$ cat config.mk
export PLATFORM = ihp-sg13g2
export DESIGN_NAME = hazard_control
export DESIGN_NICKNAME = d
export VERILOG_FILES = /design/src/rtl/hazard_control.sv
export SDC_FILE = /design/constraint.sdc
export NUM_CORES = 1
export LEC_CHECK = 0
export ABC_CLOCK_PERIOD_IN_PS = 2100
export BUFFER_PORTS_ARGS = -buffer_cell sg13g2_buf_2
export CORE_MARGIN = 25
export CORE_UTILIZATION = 55
export DETAILED_ROUTE_END_ITERATION = 12
export PLACE_DENSITY = 0.9
export RECOVER_POWER = 100
export SLEW_MARGIN = 20
export SYNTH_ARGS = -nofsm -noshare
export SYNTH_HDL_FRONTEND = slang
export SYNTH_SLANG_ARGS = --single-unit
$ cat constraint.sdc
create_clock -name clk -period 2.1 [get_ports clk]
set_input_delay 0.42 -clock clk [delete_from_list [all_inputs] [get_ports clk]]
set_output_delay 0.42 -clock clk [all_outputs]
set_load 0.005 [all_outputs]
$ cat src/rtl/hazard_control.sv
// Pipeline sequencing controller: load-use stalls, taken-branch squash and
// data-memory wait states, plus saturating stall/flush performance counters.
module hazard_control #(
   parameter int unsigned LU_DEPTH    = 1,
   parameter int unsigned FLUSH_DEPTH = 2,
   parameter int unsigned CNT_W       = 16
) (
   input  logic             clk,
   input  logic             rst,
   input  logic [4:0]       rr1_d,
   input  logic [4:0]       rr2_d,
   input  logic [4:0]       rw_x,
   input  logic             memread_x,
   input  logic             branch_taken_x,
   input  logic             mem_req_m,
   input  logic             mem_ready,
   output logic             pc_en,
   output logic             if_id_en,
   output logic             nop_d,
   output logic             nop_x,
   output logic [1:0]       state,
   output logic [CNT_W-1:0] stall_cnt,
   output logic [CNT_W-1:0] flush_cnt
);

   typedef enum logic [1:0] {
      RUN        = 2'b00,
      LOAD_STALL = 2'b01,
      FLUSH      = 2'b10,
      ILLEGAL    = 2'b11
   } state_e;

   localparam logic [2:0] LU_RELOAD = 3'(LU_DEPTH - 1);
   localparam logic [2:0] FL_RELOAD = 3'(FLUSH_DEPTH - 1);

   state_e           state_q, state_d;
   logic [2:0]       cnt_q, cnt_d;
   logic [CNT_W-1:0] stall_cnt_q, flush_cnt_q;
   logic             freeze, lu_hazard, flush_inc;

   assign freeze    = mem_req_m & ~mem_ready;
   assign lu_hazard = memread_x & (rw_x != 5'd0) & ((rw_x == rr1_d) | (rw_x == rr2_d));

   always_comb begin
      state_d   = state_q;
      cnt_d     = cnt_q;
      flush_inc = 1'b0;
      pc_en     = 1'b1;
      if_id_en  = 1'b1;
      nop_d     = 1'b0;
      nop_x     = 1'b0;

      if (freeze) begin
         pc_en    = 1'b0;
         if_id_en = 1'b0;
      end else begin
         case (state_q)
            RUN: begin
               // Branch beats load-use: the decode instruction is wrong-path anyway.
               if (branch_taken_x) begin
                  nop_d     = 1'b1;
                  nop_x     = 1'b1;
                  flush_inc = 1'b1;
                  if (FLUSH_DEPTH > 1) begin
                     state_d = FLUSH;
                     cnt_d   = FL_RELOAD;
                  end
               end else if (lu_hazard) begin
                  pc_en    = 1'b0;
                  if_id_en = 1'b0;
                  nop_x    = 1'b1;
                  if (LU_DEPTH > 1) begin
                     state_d = LOAD_STALL;
                     cnt_d   = LU_RELOAD;
                  end
               end
            end
            FLUSH: begin
               nop_d = 1'b1;
               nop_x = 1'b1;
               cnt_d = cnt_q - 3'd1;
               if (cnt_q <= 3'd1) begin
                  state_d = RUN;
                  cnt_d   = '0;
               end
            end
            LOAD_STALL: begin
               pc_en    = 1'b0;
               if_id_en = 1'b0;
               nop_x    = 1'b1;
               cnt_d    = cnt_q - 3'd1;
               if (cnt_q <= 3'd1) begin
                  state_d = RUN;
                  cnt_d   = '0;
               end
            end
            default: begin
               state_d = RUN;
               cnt_d   = '0;
            end
         endcase
      end

      if (rst) begin
         pc_en    = 1'b0;
         if_id_en = 1'b0;
         nop_d    = 1'b1;
         nop_x    = 1'b1;
      end
   end

   always_ff @(posedge clk or posedge rst) begin
      if (rst) begin
         state_q     <= RUN;
         cnt_q       <= '0;
         stall_cnt_q <= '0;
         flush_cnt_q <= '0;
      end else begin
         state_q <= state_d;
         cnt_q   <= cnt_d;
         if (!pc_en && (stall_cnt_q != '1))
            stall_cnt_q <= stall_cnt_q + CNT_W'(1);
         if (flush_inc && (flush_cnt_q != '1))
            flush_cnt_q <= flush_cnt_q + CNT_W'(1);
      end
   end

   assign state     = state_q;
   assign stall_cnt = stall_cnt_q;
   assign flush_cnt = flush_cnt_q;

endmodule

$ cat ihp-sg13g2_excerpts/config.mk
# From ihp-sg13g2/config.mk (excerpt)
# A value set with ?= is a default, which the design's own settings replace.
export DONT_USE_CELLS += \
sg13g2_lgcp_1 \
sg13g2_sighold \
sg13g2_slgcp_1 \
sg13g2_dfrbp_2
export MIN_ROUTING_LAYER    ?= Metal2
export MAX_ROUTING_LAYER    ?= Metal5
$ cat ihp-sg13g2_excerpts/tech.lef
# From ihp-sg13g2/lef/sg13g2_tech.lef (excerpt)
LAYER Metal1
  TYPE ROUTING ;
  DIRECTION HORIZONTAL ;
  PITCH 0.42 ;
  WIDTH 0.16 ;
END Metal1
LAYER Metal2
  TYPE ROUTING ;
  DIRECTION VERTICAL ;
  PITCH 0.48 ;
  WIDTH 0.20 ;
END Metal2
LAYER Metal3
  TYPE ROUTING ;
  DIRECTION HORIZONTAL ;
  PITCH 0.42 ;
  WIDTH 0.20 ;
END Metal3
LAYER Metal4
  TYPE ROUTING ;
  DIRECTION VERTICAL ;
  PITCH 0.48 ;
  WIDTH 0.20 ;
END Metal4
LAYER Metal5
  TYPE ROUTING ;
  DIRECTION HORIZONTAL ;
  PITCH 0.42 ;
  WIDTH 0.20 ;
END Metal5
# From ihp-sg13g2/lef/sg13g2_stdcell.lef (excerpt)
SITE CoreSite
  CLASS CORE ;
  SIZE 0.48 BY 3.78 ;
END CoreSite
$ cat ihp-sg13g2_excerpts/setRC.tcl
# From ihp-sg13g2/setRC.tcl (excerpt)
# Resistance in kohm and capacitance in pF, per um of wire. Final timing uses extracted values instead.
set_layer_rc -layer Metal2 -resistance 2.53519E-03 -capacitance 1.69121E-04
set_layer_rc -layer Metal3 -resistance 1.54329E-03 -capacitance 1.82832E-04
set_layer_rc -layer Metal4 -resistance 6.31424E-04 -capacitance 1.66454E-04
set_layer_rc -layer Metal5 -resistance 6.84051E-04 -capacitance 8.57431E-05
set_wire_rc -signal -resistance 2.07259E-03 -capacitance 1.73072E-04
set_wire_rc -clock -resistance 2.48603E-03 -capacitance 1.44812E-04
$ cat ihp-sg13g2_excerpts/cells.lib
/* Excerpt of the cell library that the flow read, with its values unchanged. Cells: for some kinds
   of gate, the type with the most instances after synthesis of run 1. Some cells of the worst setup
   path after synthesis of run 1 are included. Some of that path's arcs have their delay table, in
   full. Where several tables fit an arc's edges, the slowest sets its delay; tables that set no
   delay on this path are left out. Other cells, attributes and tables are omitted. */
/* ihp-sg13g2/lib/sg13g2_stdcell_typ_1p20V_25C.lib */
library (sg13g2_stdcell_typ_1p20V_25C) {
  delay_model : table_lookup;
  capacitive_load_unit (1,pf);
  leakage_power_unit : "1pW";
  time_unit : "1ns";
  voltage_unit : "1V";
  nom_temperature : 25;
  nom_voltage : 1.2;
  operating_conditions (sg13g2_stdcell_typ_1p20V_25C) {
    process : 1;
    temperature : 25;
    voltage : 1.2;
  }
  lu_table_template (TIMING_DELAY_7x7ds1) {
    variable_1 : input_net_transition;
    variable_2 : total_output_net_capacitance;
  }
  cell (sg13g2_dfrbpq_1) {
    area : 48.9888;
    cell_leakage_power : 510.516;
    pin (Q) {
      direction : "output";
      function : "IQ";
      max_capacitance : 0.3;
    }
    pin (CLK) {
      direction : "input";
      capacitance : 0.00276968;
    }
    pin (D) {
      direction : "input";
      capacitance : 0.00141962;
    }
    pin (RESET_B) {
      direction : "input";
      capacitance : 0.00508666;
    }
    ff (IQ,IQN) {
      clear : "RESET_B'";
      clocked_on : "CLK";
      next_state : "D";
    }
  }
  cell (sg13g2_inv_1) {
    area : 5.4432;
    pin (Y) {
      direction : "output";
      function : "!(A)";
      max_capacitance : 0.3;
      timing () {
        related_pin : "A";
        timing_sense : negative_unate;
        timing_type : combinational;
        cell_rise (TIMING_DELAY_7x7ds1) {
          index_1 ("0.0186, 0.0966, 0.174, 0.3294, 0.6408, 1.263, 2.5074");
          index_2 ("0.001, 0.0234, 0.039, 0.0648, 0.108, 0.18, 0.3");
          values ( \
            "0.0205647, 0.0848969, 0.128137, 0.199515, 0.318905, 0.518173, 0.849492", \
            "0.0398334, 0.127379, 0.172342, 0.243951, 0.363448, 0.563548, 0.894211", \
            "0.0494593, 0.16103, 0.211237, 0.285953, 0.405855, 0.604919, 0.93662", \
            "0.06145, 0.213087, 0.276414, 0.363301, 0.491278, 0.693125, 1.02497", \
            "0.0755205, 0.288689, 0.374069, 0.487653, 0.64212, 0.86334, 1.20383", \
            "0.0904964, 0.386189, 0.508826, 0.663145, 0.869187, 1.1435, 1.52963", \
            "0.103076, 0.507299, 0.680755, 0.904929, 1.19043, 1.56201, 2.05537" \
          );
        }
      }
    }
    pin (A) {
      direction : "input";
      capacitance : 0.00286745;
    }
  }
  cell (sg13g2_nor2_1) {
    area : 7.2576;
    cell_leakage_power : 82.9235;
    pin (Y) {
      direction : "output";
      function : "!(A+B)";
      max_capacitance : 0.3;
    }
    pin (A) {
      direction : "input";
      capacitance : 0.00304068;
    }
    pin (B) {
      direction : "input";
      capacitance : 0.00291906;
    }
  }
  cell (sg13g2_o21ai_1) {
    area : 9.072;
    pin (Y) {
      direction : "output";
      function : "!((A1+A2)*B1)";
      max_capacitance : 0.3;
      timing () {
        related_pin : "B1";
        timing_sense : negative_unate;
        timing_type : combinational;
        when : "(!A1 * A2)";
        cell_fall (TIMING_DELAY_7x7ds1) {
          index_1 ("0.0186, 0.0966, 0.174, 0.3294, 0.6408, 1.263, 2.5074");
          index_2 ("0.001, 0.0234, 0.039, 0.0648, 0.108, 0.18, 0.3");
          values ( \
            "0.0305325, 0.125421, 0.189685, 0.295857, 0.473533, 0.769475, 1.2627", \
            "0.0513187, 0.164905, 0.230136, 0.336448, 0.514298, 0.81075, 1.30396", \
            "0.0623565, 0.198658, 0.268314, 0.376429, 0.554242, 0.850408, 1.34397", \
            "0.0764785, 0.250706, 0.332275, 0.450627, 0.633447, 0.929889, 1.42266", \
            "0.0946925, 0.325776, 0.429484, 0.57201, 0.778373, 1.08925, 1.58432", \
            "0.116567, 0.429012, 0.565673, 0.750947, 1.00547, 1.36629, 1.89842", \
            "0.139551, 0.558188, 0.747135, 0.995308, 1.33004, 1.78661, 2.42144" \
          );
        }
      }
    }
    pin (A1) {
      direction : "input";
      capacitance : 0.00337155;
    }
    pin (A2) {
      direction : "input";
      capacitance : 0.0033406;
    }
    pin (B1) {
      direction : "input";
      capacitance : 0.00320963;
    }
  }
  cell (sg13g2_or2_1) {
    area : 9.072;
    pin (X) {
      direction : "output";
      function : "(A+B)";
      max_capacitance : 0.3;
      timing () {
        related_pin : "A";
        timing_sense : positive_unate;
        timing_type : combinational;
        cell_fall (TIMING_DELAY_7x7ds1) {
          index_1 ("0.0186, 0.0966, 0.174, 0.3294, 0.6408, 1.263, 2.5074");
          index_2 ("0.001, 0.0234, 0.039, 0.0648, 0.108, 0.18, 0.3");
          values ( \
            "0.0927283, 0.157376, 0.193404, 0.251186, 0.347438, 0.507274, 0.773598", \
            "0.122088, 0.187558, 0.223618, 0.281505, 0.377676, 0.537585, 0.803749", \
            "0.142595, 0.209748, 0.246085, 0.304107, 0.400403, 0.56034, 0.826462", \
            "0.172335, 0.242905, 0.279786, 0.338107, 0.434607, 0.594686, 0.861024", \
            "0.213307, 0.291009, 0.328787, 0.387454, 0.484162, 0.64445, 0.910705", \
            "0.26711, 0.357022, 0.396859, 0.456482, 0.553222, 0.713341, 0.979829", \
            "0.336375, 0.446058, 0.490839, 0.553883, 0.653295, 0.813734, 1.08136" \
          );
        }
      }
    }
    pin (A) {
      direction : "input";
      capacitance : 0.00246875;
    }
    pin (B) {
      direction : "input";
      capacitance : 0.00229712;
    }
  }
  cell (sg13g2_xnor2_1) {
    area : 14.5152;
    cell_leakage_power : 194.767;
    pin (Y) {
      direction : "output";
      function : "!(A^B)";
      max_capacitance : 0.3;
    }
    pin (A) {
      direction : "input";
      capacitance : 0.00562179;
    }
    pin (B) {
      direction : "input";
      capacitance : 0.00508831;
    }
  }
}
# Word level (Yosys, flattened, before mapping)
# Index checks and enable logic that the tools add are counted.
classes:
  add_sub_neg: 3
  magnitude_cmp: 1
  eq_ne: 8
  n_mux: 22
  bitwise: 6
  n_reduce_logical: 8
ops:
  columns: ["cell", "n"]
  rows:
  - ["$add A16 B1 Y16 const B", 2]
  - ["$ne A16 B16 Y1 const B", 2]
  - ["$mux W1", 13]
  - ["$eq A5 B5 Y1", 2]
  - ["$mux W3", 2]
  - ["$pmux W1 S2", 3]
  - ["$pmux W3 S2", 1]
  - ["$reduce_bool A5 Y1", 1]
  - ["$mux W2", 2]
  - ["$pmux W2 S2", 1]
  - ["$and A1 B1 Y1", 3]
  - ["$le A3 B1 Y1 const B", 1]
  - ["$reduce_and A3 Y1", 1]
  - ["$sub A3 B1 Y3 const B", 1]
  - ["$eq A2 B1 Y1 const B", 1]
  - ["$eq A2 B2 Y1 const B", 1]
  - ["$logic_and A1 B1 Y1", 2]
  - ["$logic_not A2 Y1", 1]
  - ["$ne A2 B1 Y1 const B", 1]
  - ["$ne A2 B2 Y1 const B", 1]
  - ["$not A1 Y1", 2]
  - ["$reduce_and A2 Y1", 1]
  - ["$reduce_or A2 Y1", 1]
  - ["$logic_not A1 Y1", 1]
  - ["$or A1 B1 Y1", 1]
totals:
  reg_bits: 37
  output_inout_bits: 38

# Longest topological paths before layout
# Gate-level depths: netlist of run 1.
logic_depth:
  ltp_word: 10
  depth_mapped: 8

# Worst setup path after synthesis of run 1
# No wires, ideal clock.
synth_path:
  path_kind: "in2out"
  start: "input rst"
  end: "output nop_x"
  t_arrival_ps: 1266
  required_time_ps: 1680
  slack_ps: 414
  path_stages: 3
  path_cell_list: "inv_1 > o21ai_1 > or2_1"
synth_between:
  elab_chain_cells: 1
synth_lines:
  columns: ["element", "line", "rtl"]
  rows:
  - ["start: declaration", "9", "input logic rst,"]
  - ["$mux W1", "104", "if (rst) begin"]
  - ["end: declaration", "20", "output logic nop_x,"]
# No other way between the ends.

# Worst setup path in the final report of run 1
layout_path:
  start: "input rw_x[0]"
  end: "output pc_en"
layout_between:
  elab_chain_cells: 8
layout_lines:
  columns: ["element", "line", "rtl"]
  rows:
  - ["start: declaration", "12", "input logic [4:0] rw_x,"]
  - ["$eq A5 B5 Y1 or $reduce_bool A5 Y1 (tied branches)", "42", "assign lu_hazard = memread_x & (rw_x != 5'd0) & ((rw_x == rr1_d) | (rw_x == rr2_d));"]
  - ["$or A1 B1 Y1 or $and A1 B1 Y1 (tied branches)", "42", null]
  - ["$and A1 B1 Y1 *", "42", null]
  - ["$mux W1 *", "68", "end else if (lu_hazard) begin"]
  - ["$mux W1 *", "60", "if (branch_taken_x) begin"]
  - ["$pmux W1 S2 *", "57", "case (state_q)"]
  - ["$mux W1 *", "53", "if (freeze) begin"]
  - ["$mux W1 *", "104", null]
  - ["end: declaration", "17", "output logic pc_en,"]
# Mark *: on every way between the ends. The rest lies on a longest branch, timed or not.

# Cells and area after synthesis of run 1, for the excerpt's cell types
synth_cell_usage:
  columns: ["cell", "n", "total_area_um2"]
  rows:
  - ["dfrbpq_1", 36, 1763.6]
  - ["xnor2_1", 21, 304.8]
  - ["nor2_1", 13, 94.3]
  - ["o21ai_1", 9, 81.6]
  - ["inv_1", 8, 43.5]
  - ["or2_1", 3, 27.2]
  - ["types not in the excerpt (26)", 99, 1079.5]
  - ["all cells", 189, 3394.7]

# Worst setup path after synthesis of run 1, arc by arc
# No wires, ideal clock.
synth_path_start:
  path_kind: "in2out"
  port_arrival_ns: 0.4200
synth_arcs:
  columns: ["cell", "arc", "edge_in_out", "in_slew_ns", "output_load_pF", "arc_delay_ns", "out_arrival_ns"]
  rows:
  - ["inv_1", "A->Y", "fall->rise", 0.0000, 0.1868, 0.5261, 0.9461]
  - ["o21ai_1", "B1->Y", "rise->fall", 0.7567, 0.0075, 0.1700, 1.1160]
  - ["or2_1", "A->X", "fall->fall", 0.1564, 0.0050, 0.1498, 1.2659]
synth_capture:
  t_arrival_ns: 1.2659
  required_time_ns: 1.6800
  slack_ns: 0.4141

==> reports/metrics.cfg, run 1 <==
[yosys]
synthTopCellsByCount=36 x dfrbpq_1, 21 x xnor2_1, 14 x xor2_1, 13 x nor2_1, 12 x nand4_1
synthDistinctLibCells=32
synth_seq_area_share_pct=52.0
yosysWarningCount=1
yosys-top-cells-area=dfrbpq_1 52%, xnor2_1 9.0%, xor2_1 6.0%
synthesis.area_um2=3390
ys_ff_latch=36
yosysMostFrequentCell=dfrbpq_1
syn_inst=189
synth-main-ff-cell=dfrbpq_1
synth_top_area_share_pct=52.0
syn_nets=210
synth.avg_cell_area_um2=18.0
synth.largest_area_cell=dfrbpq_1

[route]
vias=1469
drt_iter0_drc=82
detail_route.first_pass.iterations=4
metal4_length_um=108
wl_metal3_um=2470
antenna_left=0
wirelength_um=6620
post_drt_wl_per_cell_um=25.3
wl_metal2_um=4040
drcViolationCount=0
vias_per_cell=5.61

[run_status]
status=complete, no violations

[cells_and_area]
drive_gt1_share_pct=11.8
utilization_pct=67.7
area_growth_pct=17.3
fin_nets=281
fillers=304
multi_input_area_um2=1510
instances_no_fill=262
n_antenna_cell=0
final-seq-area_um2=1760

[timing]
finalSetupViolCount=0
tightest_slew_ns=0.312
period_needed_ns=1.65
rsz0062_at_grt=false
drv_fanout=0
hold_viol=0
clock_skew_ns=0.00713
slew_headroom_pct=87.6
slew_violations=0
fin_crit_sh_pct=78.6
fmax_ghz=0.606
fin_setup_tns_ns=0

[critical_path]
r2r_setup_slack_ns=0.65
max_stage_delay_ns=0.21
cp.required_ns=1.68
worstPathCellList=buf_2, or4_1, o21ai_1, nand2b_1, o21ai_1, inv_1, buf_1
start_kind=input port
crit_type=in -> out
critPathMaxFanout=3
crit_family=simple AND/OR/NAND/NOR gates
path_buf_inv=3
cpMostUsedCell=o21ai_1
arrival_ns=1.23
setup.worst_path.end_class=output pin
slowest_stage=or4_1

[place]
io_buffer_count=57
dp_hpwl_um=5390
place.gp.congestion=0.523
place_inst=249

[die]
dieArea_um2=16500
core.rowCount=20
die_h_um=129
tap_cells=0
num_io_pins=59
initial_core_util_pct=57.7
die_w_um=129
core_area_um2=5880

[clock_tree]
clk_pin_slew_worst_paths_ns=0.04
htreeDepth=3
numCtsBuffers=9
holdBufCountCts=0
cts_resized=0
worstSkewPairLatency_ns=0.22
cts_tree=done
cts_setup_buffers=0
clock_path_buffers=2
cts_root_buffer=buf_4
numClockSinks=36

[flow_run]
maxCapViolCount=0

[pwr]
cellInternalPower_mw=1.37
power_frac_clock_pct=18.3
power_frac_seq_pct=68.1
p_per_area_nw_per_um2=436
p_switching_uw=363
power_frac_comb_pct=13.6
cellLeakagePower_nw=136
swShare_pct=20.9
irDropWorstVdd_v=0.00312

[global_route]
grt_max_degree=9
grt_pass1_vias=1473
grt_usage_pct=5.77
grt_pass1_wl_um=10200
antenna_found_initial=0
grt-ovfl-total=0

[hold_path]
hold_path_class=reg -> reg

==> cell families (layout without fill, tap and decap cells) <==
family | after synthesis | count (layout) | share of synthesized area [%]
AO/OA/AOI/OAI | 17 | 17 | 4.75
buffers and inverters | 13 | 86 | 3.10
other | 1 | 1 | 0.214
multiplexers | 1 | 1 | 0.534
AND/OR/NAND/NOR | 86 | 86 | 24.5
XOR/XNOR | 35 | 35 | 15.0
flip-flops | 36 | 36 | 52.0
==> placed cells by master (no fill, tap or decap) <==
cell type  Yosys  layout
buf_4          1       9
or4_1          2       2
tielo          1       1
nor2_2         1       1
xnor2_1       21      21
a22oi_1        2       2
and2_1         5       5
buf_2          1      18
and4_1         3       3
a21oi_1        5       5
or2_1          3       3
nor3_1         4       4
nor4_2         1       1
nand2_1       11      11
nor2_1        13      13
nand3_1       11      11
mux2_1         1       1
nand2b_1       6       6
inv_1          8      12
nand3b_1       1       1
or2_2          1       1
nand4_1       12      12
dfrbpq_1      36      36
buf_1          2      47
xor2_1        14      14
o21ai_1        9       9
nor2b_1        6       8
nor3_2         1       1
a21o_1         1       1
and3_1         3       3
==> per-stage QoR <==
step                worst slack (ns)  power, mW  cell area [µm²]  hold WS, ns
floorplan                      0.414       1.31             3390        0.262
global placement               0.512       1.45             3910        0.277
detailed placement             0.492       1.46             3910        0.286
CTS                            0.444       1.78             4060        0.297
global route                   0.353       1.83             3980        0.306
finish                         0.450       1.74             3980        0.292
==> final cells by class <==
class / count / share of cell area [%]
Sequential cell: 36 / 44.3
Clock inverter: 4 / 0.547
Tie cell: 1 / 0.182
Clock buffer: 9 / 3.28
Inverter: 8 / 1.09
Timing Repair Buffer: 65 / 12.7
Multi-Input combinational cell: 139 / 37.9
==> flip-flops by register name, summed over array words and instances (netlist names) <==
name,count
state,1
flush_cnt,16
cnt_q,3
stall_cnt,16
==> worst reg2reg max path: stages (launching register included) <==
cell and delay, ns:
dfrbpq_1 0.26, nand4_1 0.24, or4_1 0.29, nand3b_1 0.07, o21ai_1 0.10, buf_1 0.17
nand3_1 0.09, xnor2_1 0.09
==> per-layer routing <==
layer   vias up  track usage [%]  part of all wire (%)
Metal1      812                -                     -
Metal2      635             16.3                    61
Metal3       22             7.79                    37
Metal4        0                0                   1.6
Metal5        -                0                     0
==> power groups by stage <==
stage	sequential [mW]	clock [mW]	combinational [mW]
finish	1.18	0.318	0.236
global route	1.20	0.356	0.271
CTS	1.19	0.329	0.268
detailed placement	1.20	0	0.265
global placement	1.19	0	0.259
floorplan	1.18	0	0.131
==> worst paths after layout <==
path	endpoint	startpoint	cells after the start
min reg2reg	stall_cnt[10]	stall_cnt[10]	1
min	stall_cnt[10]	stall_cnt[10]	1
max	pc_en	rw_x[0]	7
max in group asynchronous	stall_cnt[15]	rst	4
max reg2reg	stall_cnt[5]	stall_cnt[3]	7
min in group asynchronous	stall_cnt[1]	rst	2
(Power assumes the default switching activity.)
==> run 2: changes to the inputs <==
ABC_CLOCK_PERIOD_IN_PS = 1400   (was 2100)
CORE_UTILIZATION = 47   (was 55)
PLACE_DENSITY = 0.82   (was 0.9)
clock period = 1.4 ns   (was 2.1 ns; I/O delays follow)
==> reports/metrics.cfg, run 2 (synthesis gave the netlist of run 1 again) <==
[run_status]
status=complete, no violations

[timing]
period_needed_ns=1.32
fin_crit_sh_pct=94.2
rsz0062_at_grt=true
slew_headroom_pct=89.0
hold_slack_ns=0.284
drv_fanout=0
finalSetupViolCount=0
tightest_slew_ns=0.275
slew_violations=0
fmax_ghz=0.758
hold_viol=0
finalWorstSetupSlack_ns=0.0811
clock_skew_ns=0.00420
fin_setup_tns_ns=0

[route]
antenna_left=0
vias_per_cell=5.59
wl_metal2_um=3970
vias=1555
drcViolationCount=0
post_drt_wl_per_cell_um=24.4
wl_metal3_um=2750
wirelength_um=6780
metal4_length_um=71
detail_route.first_pass.iterations=4
drt_iter0_drc=74

[global_route]
grt_max_degree=9
grt-ovfl-total=0
antenna_found_initial=0
grt_pass1_wl_um=10500
grt_usage_pct=5.31
grt_pass1_vias=1544

[cells_and_area]
fin_nets=297
layout.cells.most_common=buf_1
utilization_pct=59.8
area_growth_pct=23.8
n_antenna_cell=0
drive_gt1_share_pct=14.4
layout_common_cells=57 x buf_1, 35 x dfrbpq_1, 21 x xnor2_1

[clock_tree]
holdBufCountCts=0
htreeDepth=3
cts_tree=done
numClockSinks=36
clock_path_buffers=2
cts_root_buffer=buf_4
numCtsBuffers=9
clk_pin_slew_worst_paths_ns=0.04
worstSkewPairLatency_ns=0.22

[pwr]
p_switching_uw=557
p_per_area_nw_per_um2=632
cellInternalPower_mw=2.10
power_frac_clock_pct=17.9
power_frac_comb_pct=15.9
irDropWorstVdd_v=0.00536
fin_total_pwr_mw=2.66
swShare_pct=20.9
cellLeakagePower_nw=195
power_frac_seq_pct=66.2

[place]
io_buffer_count=57
place.gp.congestion=0.503
dp_hpwl_um=5420
pre_cts_slack_ns=-0.00849

[critical_path]
critPathMaxFanout=8
cp.required_ns=1.49
crit_type=reg -> reg
arrival_ns=1.41
start_kind=flop
setup.worst_path.end_class=flop

[die]
die_h_um=135
num_io_pins=59
core_area_um2=7030
tap_cells=0
die_w_um=135
dieArea_um2=18200
initial_core_util_pct=48.3
core.rowCount=22

[hold_path]
hold_path_class=reg -> reg

[flow_run]
maxCapViolCount=0

[run 2: critical path, stage by stage, from the launching register on]
cell and delay [ns]:
dfrbpq_1 0.23, nand4_1 0.20, or4_1 0.28, nand3b_1 0.07, o21ai_1 0.11, buf_8 0.11
buf_1 0.07, nand3_1 0.05, xnor2_1 0.08
[run 2: metrics by stage]
| step | cells | instance area, µm² |
|---|---|---|
| 2_1_floorplan | 189 | 3400 |
| 3_3_place_gp | 260 | 4010 |
| 3_5_place_dp | 260 | 4010 |
| 4_1_cts | 273 | 4160 |
| 5_1_grt | 278 | 4200 |
| 6_report | 278 | 4200 |
[run 2: power by group through the flow]
| stage | Combinational, mW | Clock [mW] | Sequential [mW] |
|---|---|---|---|
| 5_1_grt | 0.482 | 0.531 | 1.78 |
| 2_1_floorplan | 0.196 | 0 | 1.77 |
| 6_report | 0.423 | 0.475 | 1.76 |
| 3_3_place_gp | 0.442 | 0 | 1.77 |
| 4_1_cts | 0.459 | 0.491 | 1.76 |
| 3_5_place_dp | 0.456 | 0 | 1.77 |
[run 2: final timing paths]
check                         startpoint             to  slack, ns  cells past startpoint
max reg2reg                 stall_cnt[9]   stall_cnt[8]       0.08                      8
min in group asynchronous            rst   stall_cnt[1]       0.49                      3
min reg2reg                flush_cnt[11]  flush_cnt[11]       0.28                      1
max in group asynchronous            rst   flush_cnt[9]       0.65                      4
min                        flush_cnt[11]  flush_cnt[11]       0.28                      1
max                         stall_cnt[9]   stall_cnt[8]       0.08                      8
[run 2: area by class of cell]
| class | count | area, µm² |
|---|---|---|
| timing repair buffer | 81 | 711 |
| sequential | 36 | 1770 |
| fill | 393 | 2820 |
| multi-input combinational | 139 | 1520 |
| inverter | 8 | 43.5 |
| tie | 1 | 7.26 |
| clock buffer | 9 | 131 |
| clock inverter | 4 | 21.8 |
[run 2: repair_timing]
action / CTS / global route
gates resized for setup: 0 / 6
setup buffers: 0 / 6
endpoints found under the setup margin: 0 / 2
[run 2: layer usage]
layer | global-route usage (%) | vias up | share of wire, %
Metal5 | 0 | - | 0
Metal4 | 0 | 0 | 1.0
Metal1 | - | 843 | -
Metal2 | 14.2 | 690 | 58
Metal3 | 7.80 | 22 | 40
==> run 3: changes to the inputs <==
CAP_MARGIN = 25   (was unset)
CORE_UTILIZATION = 44   (was 47)
PLACE_DENSITY = 0.78   (was 0.82)
==> reports/metrics.cfg, run 3 (synthesis gave the netlist of run 1 again) <==
[timing]
hold_viol=0
drv_fanout=0
fin_setup_tns_ns=0
period_needed_ns=1.34
fmax_ghz=0.744
finalWorstSetupSlack_ns=0.0563
clock_skew_ns=0.00425
tightest_slew_ns=0.246
slew_headroom_pct=90.2
fin_crit_sh_pct=96.0
hold_slack_ns=0.297
finalSetupViolCount=0
rsz0062_at_grt=true
slew_violations=0

[clock_tree]
numCtsBuffers=9
numClockSinks=36
worstSkewPairLatency_ns=0.23
clk_pin_slew_worst_paths_ns=0.04
clock_path_buffers=2
cts_root_buffer=buf_4
cts_tree=done
htreeDepth=3

[die]
core.rowCount=22
num_io_pins=59
core_area_um2=7260
dieArea_um2=19000
die_w_um=138
die_h_um=138
initial_core_util_pct=46.7
tap_cells=0

[pwr]
irDropWorstVdd_v=0.00380
p_per_area_nw_per_um2=634
cellLeakagePower_nw=210
fin_total_pwr_mw=2.65

[place]
pre_cts_slack_ns=0.0000714
place_area_um2=3990
place.gp.congestion=0.494
io_buffer_count=57
place_inst=257
dp_hpwl_um=5470

[global_route]
grt-ovfl-total=0
grt_pass1_vias=1538
antenna_found_initial=0
grt_max_degree=9
grt_usage_pct=4.90
grt_pass1_wl_um=10200

[critical_path]
crit_family=simple AND/OR/NAND/NOR gates
critPathMaxFanout=8
path_buf_inv=2
arrival_ns=1.44
setup.worst_path.end_class=flop
r2r_setup_slack_ns=0.06
cpMostUsedCell=nand4_1
start_kind=flop
cp.required_ns=1.50
crit_type=reg -> reg
worstPathCellList=nand4_1, or4_1, nand4_1, o21ai_1, buf_8, buf_1, nand3_1, xnor2_1
slowest_stage=or4_1
max_stage_delay_ns=0.28

[cells_and_area]
layout_common_cells=56 x buf_1, 36 x dfrbpq_1, 21 x xnor2_1
area_growth_pct=23.2
fin_nets=295
fillers=415
layout.cells.most_common=buf_1
instances_no_fill=276
n_antenna_cell=0
utilization_pct=57.6
drive_gt1_share_pct=13.8
design_area_um2=4180

[route]
detail_route.first_pass.iterations=4
drt_iter0_drc=97
post_drt_wl_per_cell_um=25.0
vias=1553
wirelength_um=6890
antenna_left=0
drcViolationCount=0
vias_per_cell=5.63

[flow_run]
maxCapViolCount=0

[run_status]
status=complete, no violations

[hold_path]
hold_path_class=reg -> reg

==> run 3: timing repair <==
action / in CTS / in global routing
resized for setup: 0 / 7
hold buffers: 0 / 0
setup buffers: 0 / 6
setup endpoints to repair: 0 / 2
==> run 3: final cells by class <==
| type | count | area [µm²] | share of cell area, % |
|---|---|---|---|
| tie cells | 1 | 7.26 | 0.173 |
| clock inverters | 4 | 21.8 | 0.520 |
| clock buffers | 9 | 131 | 3.12 |
| repair buffers | 79 | 695 | 16.6 |
| flip-flops and latches | 36 | 1760 | 42.2 |
| inverters | 8 | 43.5 | 1.04 |
| multi-input cells | 139 | 1520 | 36.4 |
==> run 3: final timing paths <==
kind / start / endpoint / cells after the start
worst max register to register: stall_cnt[9] / stall_cnt[8] / 8
worst min-delay path: flush_cnt[4] / flush_cnt[4] / 1
worst min register to register: flush_cnt[4] / flush_cnt[4] / 1
min in group asynchronous: rst / stall_cnt[9] / 2
max in group asynchronous: rst / flush_cnt[14] / 4
worst max-delay path: stall_cnt[9] / stall_cnt[8] / 8
==> run 3: layer usage <==
layer | GRT usage, % | wire length, µm | vias up
Metal5 | 0 | 0 | -
Metal2 | 13.0 | 4140 | 700
Metal1 | - | - | 839
Metal4 | 0.0470 | 55 | 0
Metal3 | 7.18 | 2690 | 14
==> run 3: power breakdown <==
part	switching, mW	internal [mW]
registers	0.125	1.63
clock network	0.235	0.244
logic	0.198	0.218
